--- src/rtl/gpio_ctrl_arb.sv ---
// Two-requester arbiter in front of a GPIO slave. Keeps shadow copies of the
// slave data_out/data_dir registers so masked writes need no read-back.
module gpio_ctrl_arb #(
  parameter int unsigned PRIO_FIXED = 0
) (
  input  logic        clk,
  input  logic        reset_n,
  input  logic [1:0]  req_valid,
  input  logic [1:0]  req_op0,
  input  logic [1:0]  req_op1,
  input  logic [31:0] req_mask0,
  input  logic [31:0] req_mask1,
  input  logic [31:0] req_data0,
  input  logic [31:0] req_data1,
  output logic [1:0]  req_ready,
  output logic        rsp_valid,
  output logic        rsp_id,
  output logic [31:0] rsp_data,
  output logic [1:0]  m_address,
  output logic        m_chipselect,
  output logic        m_write_n,
  output logic [31:0] m_writedata,
  input  logic [31:0] m_readdata
);

  typedef enum logic [2:0] {
    ST_IDLE,
    ST_WRITE,
    ST_READ,
    ST_READ_WAIT,
    ST_DONE
  } state_t;

  localparam logic [1:0] OP_WR_OUT = 2'b01;

  state_t      r_state;
  logic        r_last_grant;
  logic        r_id;
  logic [1:0]  r_op;
  logic [31:0] r_sh_out;
  logic [31:0] r_sh_dir;

  logic        w_win;
  logic        w_accept;
  logic [1:0]  w_op;
  logic [31:0] w_mask;
  logic [31:0] w_data;
  logic        w_is_write;
  logic [31:0] w_shadow;
  logic [31:0] w_merged;

  // NOTE: every signal assigned in always_comb gets a default first so no
  // path through the block can leave it unassigned and infer a latch.
  always_comb begin
    w_win = 1'b0;
    if (PRIO_FIXED != 0)
      w_win = ~req_valid[0];
    else if (&req_valid)
      w_win = ~r_last_grant;
    else
      w_win = req_valid[1];

    req_ready = 2'b00;
    if (r_state == ST_IDLE && (|req_valid))
      req_ready = w_win ? 2'b10 : 2'b01;
  end

  assign w_accept   = |(req_valid & req_ready);
  assign w_op       = w_win ? req_op1   : req_op0;
  assign w_mask     = w_win ? req_mask1 : req_mask0;
  assign w_data     = w_win ? req_data1 : req_data0;
  assign w_is_write = w_op[0] ^ w_op[1];
  assign w_shadow   = (w_op == OP_WR_OUT) ? r_sh_out : r_sh_dir;
  assign w_merged   = (w_shadow & ~w_mask) | (w_data & w_mask);

  // The merged write word is formed at accept time; the shadows cannot change
  // before the WRITE cycle, so the registered bus word is exact.
  // NOTE: sequential state uses non-blocking assignments only, so every
  // register samples pre-edge values regardless of statement order.
  always_ff @(posedge clk or negedge reset_n) begin
    if (!reset_n) begin
      r_state      <= ST_IDLE;
      r_last_grant <= 1'b1;
      r_id         <= 1'b0;
      r_op         <= 2'b00;
      r_sh_out     <= '0;
      r_sh_dir     <= '0;
      rsp_valid    <= 1'b0;
      rsp_id       <= 1'b0;
      rsp_data     <= '0;
      m_address    <= 2'd0;
      m_chipselect <= 1'b0;
      m_write_n    <= 1'b1;
      m_writedata  <= '0;
    end else begin
      case (r_state)
        ST_IDLE: begin
          if (w_accept) begin
            r_id         <= w_win;
            r_last_grant <= w_win;
            r_op         <= w_op;
            m_address    <= {1'b0, w_op[1]};
            m_chipselect <= 1'b1;
            m_write_n    <= ~w_is_write;
            m_writedata  <= w_is_write ? w_merged : '0;
            r_state      <= w_is_write ? ST_WRITE : ST_READ;
          end
        end
        ST_WRITE: begin
          if (r_op == OP_WR_OUT)
            r_sh_out <= m_writedata;
          else
            r_sh_dir <= m_writedata;
          rsp_data     <= m_writedata;
          rsp_valid    <= 1'b1;
          rsp_id       <= r_id;
          m_address    <= 2'd0;
          m_chipselect <= 1'b0;
          m_write_n    <= 1'b1;
          m_writedata  <= '0;
          r_state      <= ST_DONE;
        end
        ST_READ: begin
          r_state <= ST_READ_WAIT;
        end
        ST_READ_WAIT: begin
          rsp_data     <= m_readdata;
          rsp_valid    <= 1'b1;
          rsp_id       <= r_id;
          m_address    <= 2'd0;
          m_chipselect <= 1'b0;
          m_write_n    <= 1'b1;
          r_state      <= ST_DONE;
        end
        ST_DONE: begin
          rsp_valid <= 1'b0;
          r_state   <= ST_IDLE;
        end
        default: begin
          r_state <= ST_IDLE;
        end
      endcase
    end
  end

endmodule

--- config.mk ---
export PLATFORM = ihp-sg13g2
export DESIGN_NAME = gpio_ctrl_arb
export DESIGN_NICKNAME = d
export VERILOG_FILES = /design/src/rtl/gpio_ctrl_arb.sv
export SDC_FILE = /design/constraint.sdc
export NUM_CORES = 1
export LEC_CHECK = 0
export BUFFER_PORTS_ARGS = -buffer_cell sg13g2_buf_2
export CAP_MARGIN = 20
export CORE_MARGIN = 20
export CORE_UTILIZATION = 49
export DETAILED_ROUTE_END_ITERATION = 16
export PLACE_DENSITY_LB_ADDON = 0.3
export SLEW_MARGIN = 20
export SYNTH_ARGS = -nofsm -noshare
export SYNTH_HDL_FRONTEND = slang
export SYNTH_SLANG_ARGS = --single-unit
--- constraint.sdc ---
create_clock -name clk -period 1.1 [get_ports clk]
set_input_delay 0.11 -clock clk [delete_from_list [all_inputs] [get_ports clk]]
set_output_delay 0.11 -clock clk [all_outputs]
set_load 0.02 [all_outputs]
==> out/metrics.csv, run 1 <==
metric;value;unit
reg2reg end;r_id$_DFFE_PN0P_;
delay-heaviest family, CP;buffers and inverters;
worst hold path depth;4;
number of global-route vias before repair;8013;
final period utilization;117;%
CTS Sinks;140;
Gate power share;30.7;%
Die Y;210;um
count of final setup violators;39;
# Taps;0;
r2r startpoint;r_state[2]$_DFFE_PN0P_;
Crit path required time;0.99;ns
Slew HR;90.6;%
crit path cell chain;nor2_2 -> nand3b_1 -> buf_8 -> buf_4 -> nor2_2 -> buf_8;
Leak Pwr;0.707;uW
Internal Power;17900;uW
Reg power frac;44.0;%
pre-CTS setup slack;-0.0850;ns
number of buffers added on ports;238;
max-slew violations;0;
Residual DRC;0;
critical path data arrival time;1.17;ns
Total GRT Usage;11.3;%
Fin. Hold Viols;0;
CTS Root Cell;buf_8;
maximum VDD drop;0.0262;V
Largest stage delay, worst path;0.19;ns
Yosys warnings;1;
Mean Syn Cell Area;16.9;um^2
CP Capture Type;output port;
cell area after layout;0.0199;mm^2
largest net degree at the start of global routing;17;
Net Sw Frac;26.9;%
synthesized cell area;0.0142;mm^2
WL/cell;29.7;um
ratio of cells with drive above 1 in the final layout;32.2;%
maximum clock path buffer count;3;
n_diodes;0;
H-tree depth;5;
Metal2 WL;19.0;mm
clock share of power;25.2;%
Die W;210;um
min Tclk post-route;1.28;ns
Main synth FF type;dfrbpq_1;
fmax;779;MHz
IO Pins;240;
CTS buffer count;49;
initial antenna violation count;0;
Distinct cells, synth;27;
skew final;0.00735;ns
Fillers;1286;
DP HPWL;28.9;mm
Buf/Inv on CP;3;
worst min-delay path class;input pin to register;
RSZ-0062 raised after global routing;true;
fin worst setup slack;-0.185;ns
Tot Pwr;24500;uW
DR pass1 iterations;4;
Power Dens Cells;1230;mW/mm^2
GRT overflow;0;
WL Metal4;1.21;mm
Slew @ Worst Pin;0.236;ns
wirelength, routed;38.2;mm
failing checks;max-fanout violations, negative setup slack;
hold slack final;0.0200;ns
CTS tree;done;
commonest non-fill, non-tap cell in the layout;buf_2;
DR vias/cell;5.93;
first-pass GRT wire length;57.0;mm
max-fanout violation count;1;
Synth Register Bits;140;
register area share after synthesis;48.2;%
top fanout value on the critical path;4;
row count;44;
Routed Antenna Nets;0;
critical path startpoint category;register;
most frequent cells in the layout;buf_2, dfrbpq_1, nand3_1, a21oi_1, buf_1;
placeable core area;0.0283;mm^2
worst reg2reg setup slack;-0.15;ns
syn nets;1007;
status;finished with violations;
Hold Path End;rsp_data[9]$_DFFE_PN0P_;
Clock Latency Late Sink;0.37;ns
hold wc startpoint;m_readdata[9];
wire length on Metal3;17.9;mm
Crit Path Class;register to output port;
placed cell area;0.0172;mm^2
post-synthesis cell count;839;
Util after Layout;70.5;%
Worst path slowest cell;dfrbpq_2;
Layout area overhead;40.1;%
Final GP Congestion;0.600;
Max-cap violations;0;
Nets;1444;
DR vias;7629;
full die area;0.0442;mm^2
net switching power;6610;uW
Top Metal Used;Metal4;
reg2reg path depth;11;
DR iter-0 viols;457;
Starting Density;50.3;%
clock-pin slew on the worst setup and hold paths;0.02;ns
[how the worst max path moves through the flow]
stage,start,endpoint,slack [ns],depth (start not counted)
floorplan,r_last_grant$_DFFE_PN1P_,r_last_grant$_DFFE_PN1P_,0.04,8
detailed placement,r_last_grant$_DFFE_PN1P_,m_writedata[25]$_DFFE_PN0P_,-0.09,8
global placement,req_valid[0],m_writedata[26]$_DFFE_PN0P_,-0.06,8
global route,r_state[2]$_DFFE_PN0P_,req_ready[1],-0.25,6
finish,r_state[2]$_DFFE_PN0P_,req_ready[0],-0.18,6
CTS,r_last_grant$_DFFE_PN1P_,req_ready[1],-0.15,7
[power groups by stage]
stage	clock network [uW]	registers (uW)	logic (uW)
2_1_floorplan	0	11100	3710
3_3_place_gp	0	10800	6740
3_5_place_dp	0	10800	6900
4_1_cts	6220	10800	7290
5_1_grt	6480	11000	8180
6_report	6190	10800	7540
[worst register-to-register path, stage by stage (launching register included)]
cell,delay (ns)
dfrbpq_2,0.19
nor2_2,0.06
nand3b_1,0.15
buf_8,0.13
buf_16,0.08
nor2_2,0.09
buf_1,0.09
buf_1,0.06
buf_1,0.07
buf_2,0.07
buf_2,0.07
a21o_1,0.07
[per-stage QoR]
stage,instances,TNS [ns]
after global routing,1286,-5.23
after global placement,1167,-1.08
final,1286,-3.10
after floorplan,839,0
after detailed placement,1167,-1.72
after CTS,1276,-3.66
[cell usage after synthesis, drive strengths merged (2+ instances only)]
library cell | instances | area share [%]
a21oi | 102 | 6.5
buf | 72 | 7.3
and2 | 66 | 4.2
o21ai | 35 | 2.2
inv | 5 | 0.19
nor2b | 3 | 0.19
nand2b | 66 | 4.2
nand2 | 68 | 3.5
nand3 | 98 | 6.3
xor2 | 2 | 0.20
dfrbpq | 140 | 48
a21o | 38 | 3.4
mux2 | 68 | 8.7
nor2 | 38 | 1.9
nand4 | 33 | 2.5
[cell type report]
class	instances	area, um^2	area share, %
repair buffers	458	5110	25.7
flip-flops and latches	140	6860	34.5
inverters	5	29.0	0.146
clock inverters	12	65.3	0.328
tie cells	1	7.26	0.0364
multi-input cells	621	6330	31.8
clock buffers	49	1500	7.55
[timing repair]
item / CTS / global route
setup buffers: 24 / 16
pin swaps: 5 / 33
gates resized for setup: 25 / 43
gates cloned: 0 / 0
setup endpoints to repair: 37 / 69
hold endpoints to repair: 27 / 0
hold buffers: 27 / 0
[cell families (layout without fill, tap and decap cells)]
logic type,after synthesis,in the layout,share of synthesized area [%]
other,1,1,0.0511
flip-flops,140,140,48.2
XOR/XNOR,2,2,0.204
AND/OR/NAND/NOR,375,375,23.1
multiplexers,68,68,8.70
AO/OA/AOI/OAI,176,176,12.3
buffers and inverters,77,524,7.47
[registers in the layout, summed over array words and instances, names as in the netlist]
name / cells
m_address: 1
m_chipselect: 1
m_write_n: 1
m_writedata: 32
r_id: 1
r_last_grant: 1
r_op: 2
r_sh_dir: 32
r_sh_out: 32
r_state: 3
rsp_data: 32
rsp_id: 1
rsp_valid: 1
[per-layer routing]
metal | GRT usage [%] | vias up
Metal4 | 0.00997 | 0
Metal5 | 0 | -
Metal2 | 26.9 | 3496
Metal3 | 19.0 | 212
Metal1 | - | 3921
Power figures use the tool's default switching activity.
==> run 2, diff against run 1 <==
--- a/config.mk
+++ b/config.mk
@@ -9,8 +9,10 @@
 export CAP_MARGIN = 20
 export CORE_MARGIN = 20
 export CORE_UTILIZATION = 49
+export CTS_CLUSTER_DIAMETER = 40
 export DETAILED_ROUTE_END_ITERATION = 16
 export PLACE_DENSITY_LB_ADDON = 0.3
+export SETUP_SLACK_MARGIN = 0.3
 export SLEW_MARGIN = 20
 export SYNTH_ARGS = -nofsm -noshare
 export SYNTH_HDL_FRONTEND = slang
==> run 2 against run 1 <==
Against the previous run: the flow still finishes with violations (max-fanout violations, negative setup slack); non-clock buffer count rose by 106; largest cell class is now buffers; global-route usage is 1.7 points higher; die area unchanged; setup slack got worse by 0.14 ns.
==> out/metrics.csv, run 2 (synthesis results as in run 1) <==
metric;value;unit
full die area;0.0442;mm^2
CTS tree;done;
max-fanout violation count;1;
Fin Setup TNS;-11.05;ns
Routed Antenna Nets;0;
Crit path required time;1.36;ns
DP HPWL;28.6;mm
Slew HR;89.5;%
max-slew violations;0;
min Tclk post-route;1.42;ns
CP Capture Type;register;
Die Y;210;um
commonest non-fill, non-tap cell in the layout;buf_2;
maximum VDD drop;0.0182;V
Clock Latency Late Sink;0.37;ns
Final GP Congestion;0.600;
placed cell area;0.0172;mm^2
initial antenna violation count;0;
RSZ-0062 raised after global routing;true;
critical path startpoint category;register;
Crit Path Class;register to register;
final period utilization;129;%
count of final setup violators;83;
DR iter-0 viols;609;
DR vias;9029;
CTS Root Cell;buf_8;
top fanout value on the critical path;5;
maximum clock path buffer count;3;
CTS buffer count;49;
wirelength, routed;48.0;mm
Power Dens Cells;1290;mW/mm^2
Residual DRC;0;
largest net degree at the start of global routing;17;
n_diodes;0;
# Taps;0;
fmax;703;MHz
most frequent cells in the layout;buf_2, buf_8, buf_1, nand3_1, dfrbpq_2;
number of global-route vias before repair;8502;
Fillers;857;
skew final;0.00913;ns
CP Launch Point;r_last_grant$_DFFE_PN1P_;
Nets;1550;
ratio of cells with drive above 1 in the final layout;43.1;%
H-tree depth;5;
IO Pins;240;
Total GRT Usage;12.9;%
clock-pin slew on the worst setup and hold paths;0.03;ns
Max-cap violations;0;
number of buffers added on ports;238;
failing checks;max-fanout violations, negative setup slack;
Starting Density;50.3;%
first-pass GRT wire length;64.6;mm
DR vias/cell;6.49;
critical path data arrival time;1.68;ns
DR pass1 iterations;5;
fin worst setup slack;-0.323;ns
r2r startpoint;r_last_grant$_DFFE_PN1P_;
Leak Pwr;0.602;uW
Layout area overhead;67.1;%
GRT overflow;0;
worst min-delay path class;input pin to register;
hold wc startpoint;m_readdata[4];
row count;44;
Slew @ Worst Pin;0.264;ns
Fin. Hold Viols;0;
WL/cell;34.5;um
cell area after layout;0.0238;mm^2
Die W;210;um
status;finished with violations;
CTS Sinks;140;
placeable core area;0.0283;mm^2
==> run 2: cell types whose count changed in the layout (fill, tap and decap cells not counted), sizes merged <==
cell	before	now
buf	480	581
dlygate4sd3	27	32
==> run 2: critical path: stages (launching register included) <==
cell      delay [ns]
dfrbpq_1        0.17
nand2b_2        0.13
buf_1           0.08
buf_1           0.06
buf_1           0.06
buf_2           0.07
and3_2          0.13
buf_8           0.10
buf_8           0.07
o21ai_1         0.13
nand4_1         0.16
a21o_1          0.14
==> run 2: layer usage <==
layer | up-vias | wire length (um) | track usage [%]
Metal5 | - | 15 | 0
Metal4 | 12 | 3990 | 0.289
Metal3 | 555 | 19400 | 19.8
Metal2 | 4327 | 24600 | 33.1
Metal1 | 4135 | - | -
==> run 2: stage by stage <==
step	worst slack, ns	power [uW]	instances	hold WS, ns	utilization [%]
2_1_floorplan	0.0905	15200	839	0.207	-
3_3_place_gp	-0.0186	17400	1165	0.290	60.9
3_5_place_dp	-0.131	17600	1166	0.293	60.9
4_1_cts	-0.212	28400	1344	0.00185	80.1
5_1_grt	-0.401	31700	1392	0.0107	84.1
6_report	-0.323	30600	1392	0.0370	84.1
==> run 2: area by class of cell <==
class	count	area, um^2	share of cell area [%]
Sequential cell	140	6990	29.4
Inverter	5	56.2	0.237
Clock inverter	12	65.3	0.275
Multi-Input combinational cell	621	6710	28.2
Timing Repair Buffer	564	8430	35.5
Tie cell	1	7.26	0.0306
Clock buffer	49	1500	6.33
==> run 2: timing repair <==
| item | CTS | global route |
|---|---|---|
| pin swaps | 41 | 50 |
| setup buffers | 85 | 48 |
| hold buffers | 32 | 0 |
| hold endpoints to repair | 32 | 0 |
| resized for setup | 321 | 97 |
| endpoints found under the setup margin | 174 | 201 |
==> run 2: where the power goes <==
part           internal, uW  switching (uW)  total [uW]
registers             10000            1030       11000
clock network          4340            2000        6340
logic                  7810            5450       13300
==> run 2: worst paths after layout <==
check | slack [ns] | cells after the start | end
min in group asynchronous | 0.10 | 2 | m_writedata[7]$_DFFE_PN0P_
max in group asynchronous | 0.65 | 3 | m_chipselect$_DFFE_PN0P_
hold reg to reg | 0.31 | 1 | r_op[1]$_DFFE_PN0P_
setup reg to reg | -0.32 | 11 | m_writedata[20]$_DFFE_PN0P_
hold / removal | 0.04 | 4 | rsp_data[4]$_DFFE_PN0P_
setup / recovery | -0.32 | 11 | m_writedata[20]$_DFFE_PN0P_
==> run 3, diff against run 2 <==
--- a/config.mk
+++ b/config.mk
@@ -5,6 +5,7 @@
 export SDC_FILE = /design/constraint.sdc
 export NUM_CORES = 1
 export LEC_CHECK = 0
+export ABC_AREA = 1
 export BUFFER_PORTS_ARGS = -buffer_cell sg13g2_buf_2
 export CAP_MARGIN = 20
 export CORE_MARGIN = 20
==> run 3 against run 2 <==
Against the previous run: the run still ends with max-fanout violations, negative setup slack unresolved; wire length is 2.2% lower; flip-flop and latch count unchanged; critical path depth is 4 higher; utilization down 0.44 points; setup slack got worse by 0.036 ns; register-to-register slack lost 0.04 ns; die area decreased by 0.66%; via count grew 4.0%; sequential share of layout area rose by 0.23 points; non-clock buffer count increased by 4; clock skew up 0.0015 ns; first-iteration DRC count is 13% higher; critical endpoint is now r_last_grant$_DFFE_PN1P_; largest power group unchanged.
==> out/metrics.csv, run 3 <==
metric;value;unit
status;finished with violations;
failing checks;max-fanout violations, negative setup slack;
RSZ-0062 raised after global routing;true;
Synth top area share;48.6;%
global routing's busiest layer;Metal2;
commonest non-fill, non-tap cell in the layout;nand2_1;
Cells after DPL;1387;
cell area after layout;0.0236;mm^2
Layout area overhead;67.1;%
Final Non-Filler Cells;1601;
critical path data arrival time;1.71;ns
area leader, netlist;dfrbpq_1;
Fin. Hold Viols;0;
maximum VDD drop;0.0948;V
CP dominant cell by count;buf_1;
placed cell area;0.0178;mm^2
largest family of logic cells by synthesized area;simple AND/OR/NAND/NOR gates;
Buf/Inv on CP;10;
wire length on Metal3;18.5;mm
Metal2 Use GR;31.2;%
clock-pin slew on the worst setup and hold paths;0.03;ns
max-fanout violation count;1;
H-tree depth;5;
synthesized cell area;0.0141;mm^2
initial antenna violation count;0;
Post-synth top cells;nand2_1, dfrbpq_1, nand3_1;
wirelength, routed;46.9;mm
Fin Setup TNS;-19.86;ns
first-pass GRT wire length;61.3;mm
Slew HR;91.1;%
WL/cell;29.3;um
worst min-delay path class;input pin to async pin;
post-synthesis cell count;1031;
Total GRT Usage;12.1;%
Worst path slowest cell;dfrbpq_2;
DR vias;9394;
DR vias/cell;5.87;
Slew @ Worst Pin;0.224;ns
Tot Pwr;28000;uW
GRT overflow;0;
full die area;0.0439;mm^2
Die W;210;um
Die Y;210;um
CTS Sinks;140;
Synth Register Bits;140;
Power Dens Cells;1190;mW/mm^2
Metal2 WL;24.0;mm
Mean Syn Cell Area;13.7;um^2
largest net degree at the start of global routing;17;
top cells by area, synth;dfrbpq_1, nand2_1, nand3_1;
Routed Antenna Nets;0;
n_diodes;0;
skew final;0.0106;ns
Main synth FF type;dfrbpq_1;
number of buffers added on ports;238;
placeable core area;0.0282;mm^2
min Tclk post-route;1.46;ns
fin worst setup slack;-0.359;ns
maximum clock path buffer count;3;
top-count cell post-synth;nand2_1;
IO Pins;240;
top fanout value on the critical path;2;
Crit path required time;1.35;ns
compound-cell area share of the yosys netlist;5.80;%
delay-heaviest family, CP;buffers and inverters;
Distinct cells, synth;22;
Residual DRC;0;
count of final setup violators;135;
CTS buffer count;49;
ratio of cells with drive above 1 in the final layout;39.4;%
Largest stage delay, worst path;0.19;ns
# Taps;0;
XOR/XNOR Fraction of Synth Area;0;%
number of global-route vias before repair;8619;
Starting Density;50.0;%
DR pass1 iterations;4;
syn nets;1199;
mux cell area share after synthesis;0.129;%
Crit Path Class;register to register;
Leak Pwr;0.585;uW
CTS tree;done;
Clock Latency Late Sink;0.38;ns
critical path startpoint category;register;
WL Metal4;4.41;mm
CTS Root Cell;buf_8;
CP Capture Type;register;
Metal4 usage;1.03;%
most frequent cells in the layout;nand2_1, buf_2, buf_1, buf_8, nand3_1;
Max-cap violations;0;
fmax;686;MHz
crit path cell chain;nor2_2 -> inv_2 -> nor2_2 -> inv_2 -> buf_8 -> nor2_2 -> inv_2 -> nor2_2 -> buf_1 -> buf_1 -> buf_1 -> buf_1 -> buf_1 -> buf_1 -> a21o_1;
Metal3 usage;17.7;%
DR iter-0 viols;690;
Final GP Congestion;0.619;
register area share after synthesis;48.6;%
DP HPWL;28.4;mm
Nets;1758;
pre-CTS setup slack;-0.0988;ns
Simple-Gate Fraction of Synth Area;39.0;%
Yosys warnings;1;
final period utilization;133;%
max-slew violations;0;
row count;44;
==> run 3: through the flow <==
| step | hold slack [ns] | util (%) |
|---|---|---|
| after global placement | 0.276 | 63.0 |
| after floorplan | 0.207 | - |
| after global routing | 0.106 | 83.6 |
| final | 0.111 | 83.6 |
| after detailed placement | 0.277 | 63.0 |
| after CTS | 0.0888 | 75.9 |
==> run 3: area by class of cell <==
cell class | count | area, um^2
Clock buffer | 50 | 1510
Tie cell | 1 | 7.26
Inverter | 54 | 327
Timing Repair Buffer | 568 | 7990
Clock inverter | 12 | 65.3
Fill cell | 928 | 4620
Sequential cell | 140 | 6990
Multi-Input combinational cell | 776 | 6670
==> run 3: final timing paths <==
check	startpoint	to	slack (ns)	cells past startpoint
hold reg to reg	r_sh_out[1]$_DFFE_PN0P_	r_sh_out[1]$_DFFE_PN0P_	0.28	2
setup / recovery	r_state[2]$_DFFE_PN0P_	r_last_grant$_DFFE_PN1P_	-0.36	15
hold / removal	reset_n	r_state[2]$_DFFE_PN0P_	0.11	2
min in group clk	req_mask1[28]	m_writedata[28]$_DFFE_PN0P_	0.14	6
setup reg to reg	r_state[2]$_DFFE_PN0P_	r_last_grant$_DFFE_PN1P_	-0.36	15
max in group asynchronous	reset_n	m_writedata[28]$_DFFE_PN0P_	0.61	3
==> run 3: cells by family (layout without fill, tap and decap cells) <==
family | after synthesis | count (layout)
other | 1 | 1
buffers and inverters | 114 | 684
DFF | 140 | 140
muxes | 1 | 1
and+or+nand+nor | 688 | 688
AOI/OAI and AO/OA | 87 | 87
==> run 3: timing repair <==
action	CTS	global route
pin swaps	15	58
hold buffers	32	0
gates resized for setup	152	221
setup buffers	63	57
hold endpoints to repair	32	0
endpoints found under the setup margin	176	200
==> run 3: routing by layer <==
metal	vias up	share of wire (%)
Metal1	4485	-
Metal2	4372	51
Metal3	537	39
Metal4	0	9.4
Metal5	-	0
==> run 3: worst reg2reg max path: stages (launching register included) <==
cell and delay (ns):
dfrbpq_2 0.19, nor2_2 0.06, inv_2 0.04, nor2_2 0.10, inv_2 0.07, buf_8 0.08, nor2_2 0.07, inv_2 0.06
nor2_2 0.10, buf_1 0.10, buf_1 0.08, buf_1 0.07, buf_1 0.07, buf_1 0.08, buf_1 0.08, a21o_1 0.09
==> run 3: power by group <==
part	switching, uW	internal (uW)
sequential	846	9490
combinational	5000	6350
clock	1950	4350
total	7790	20200
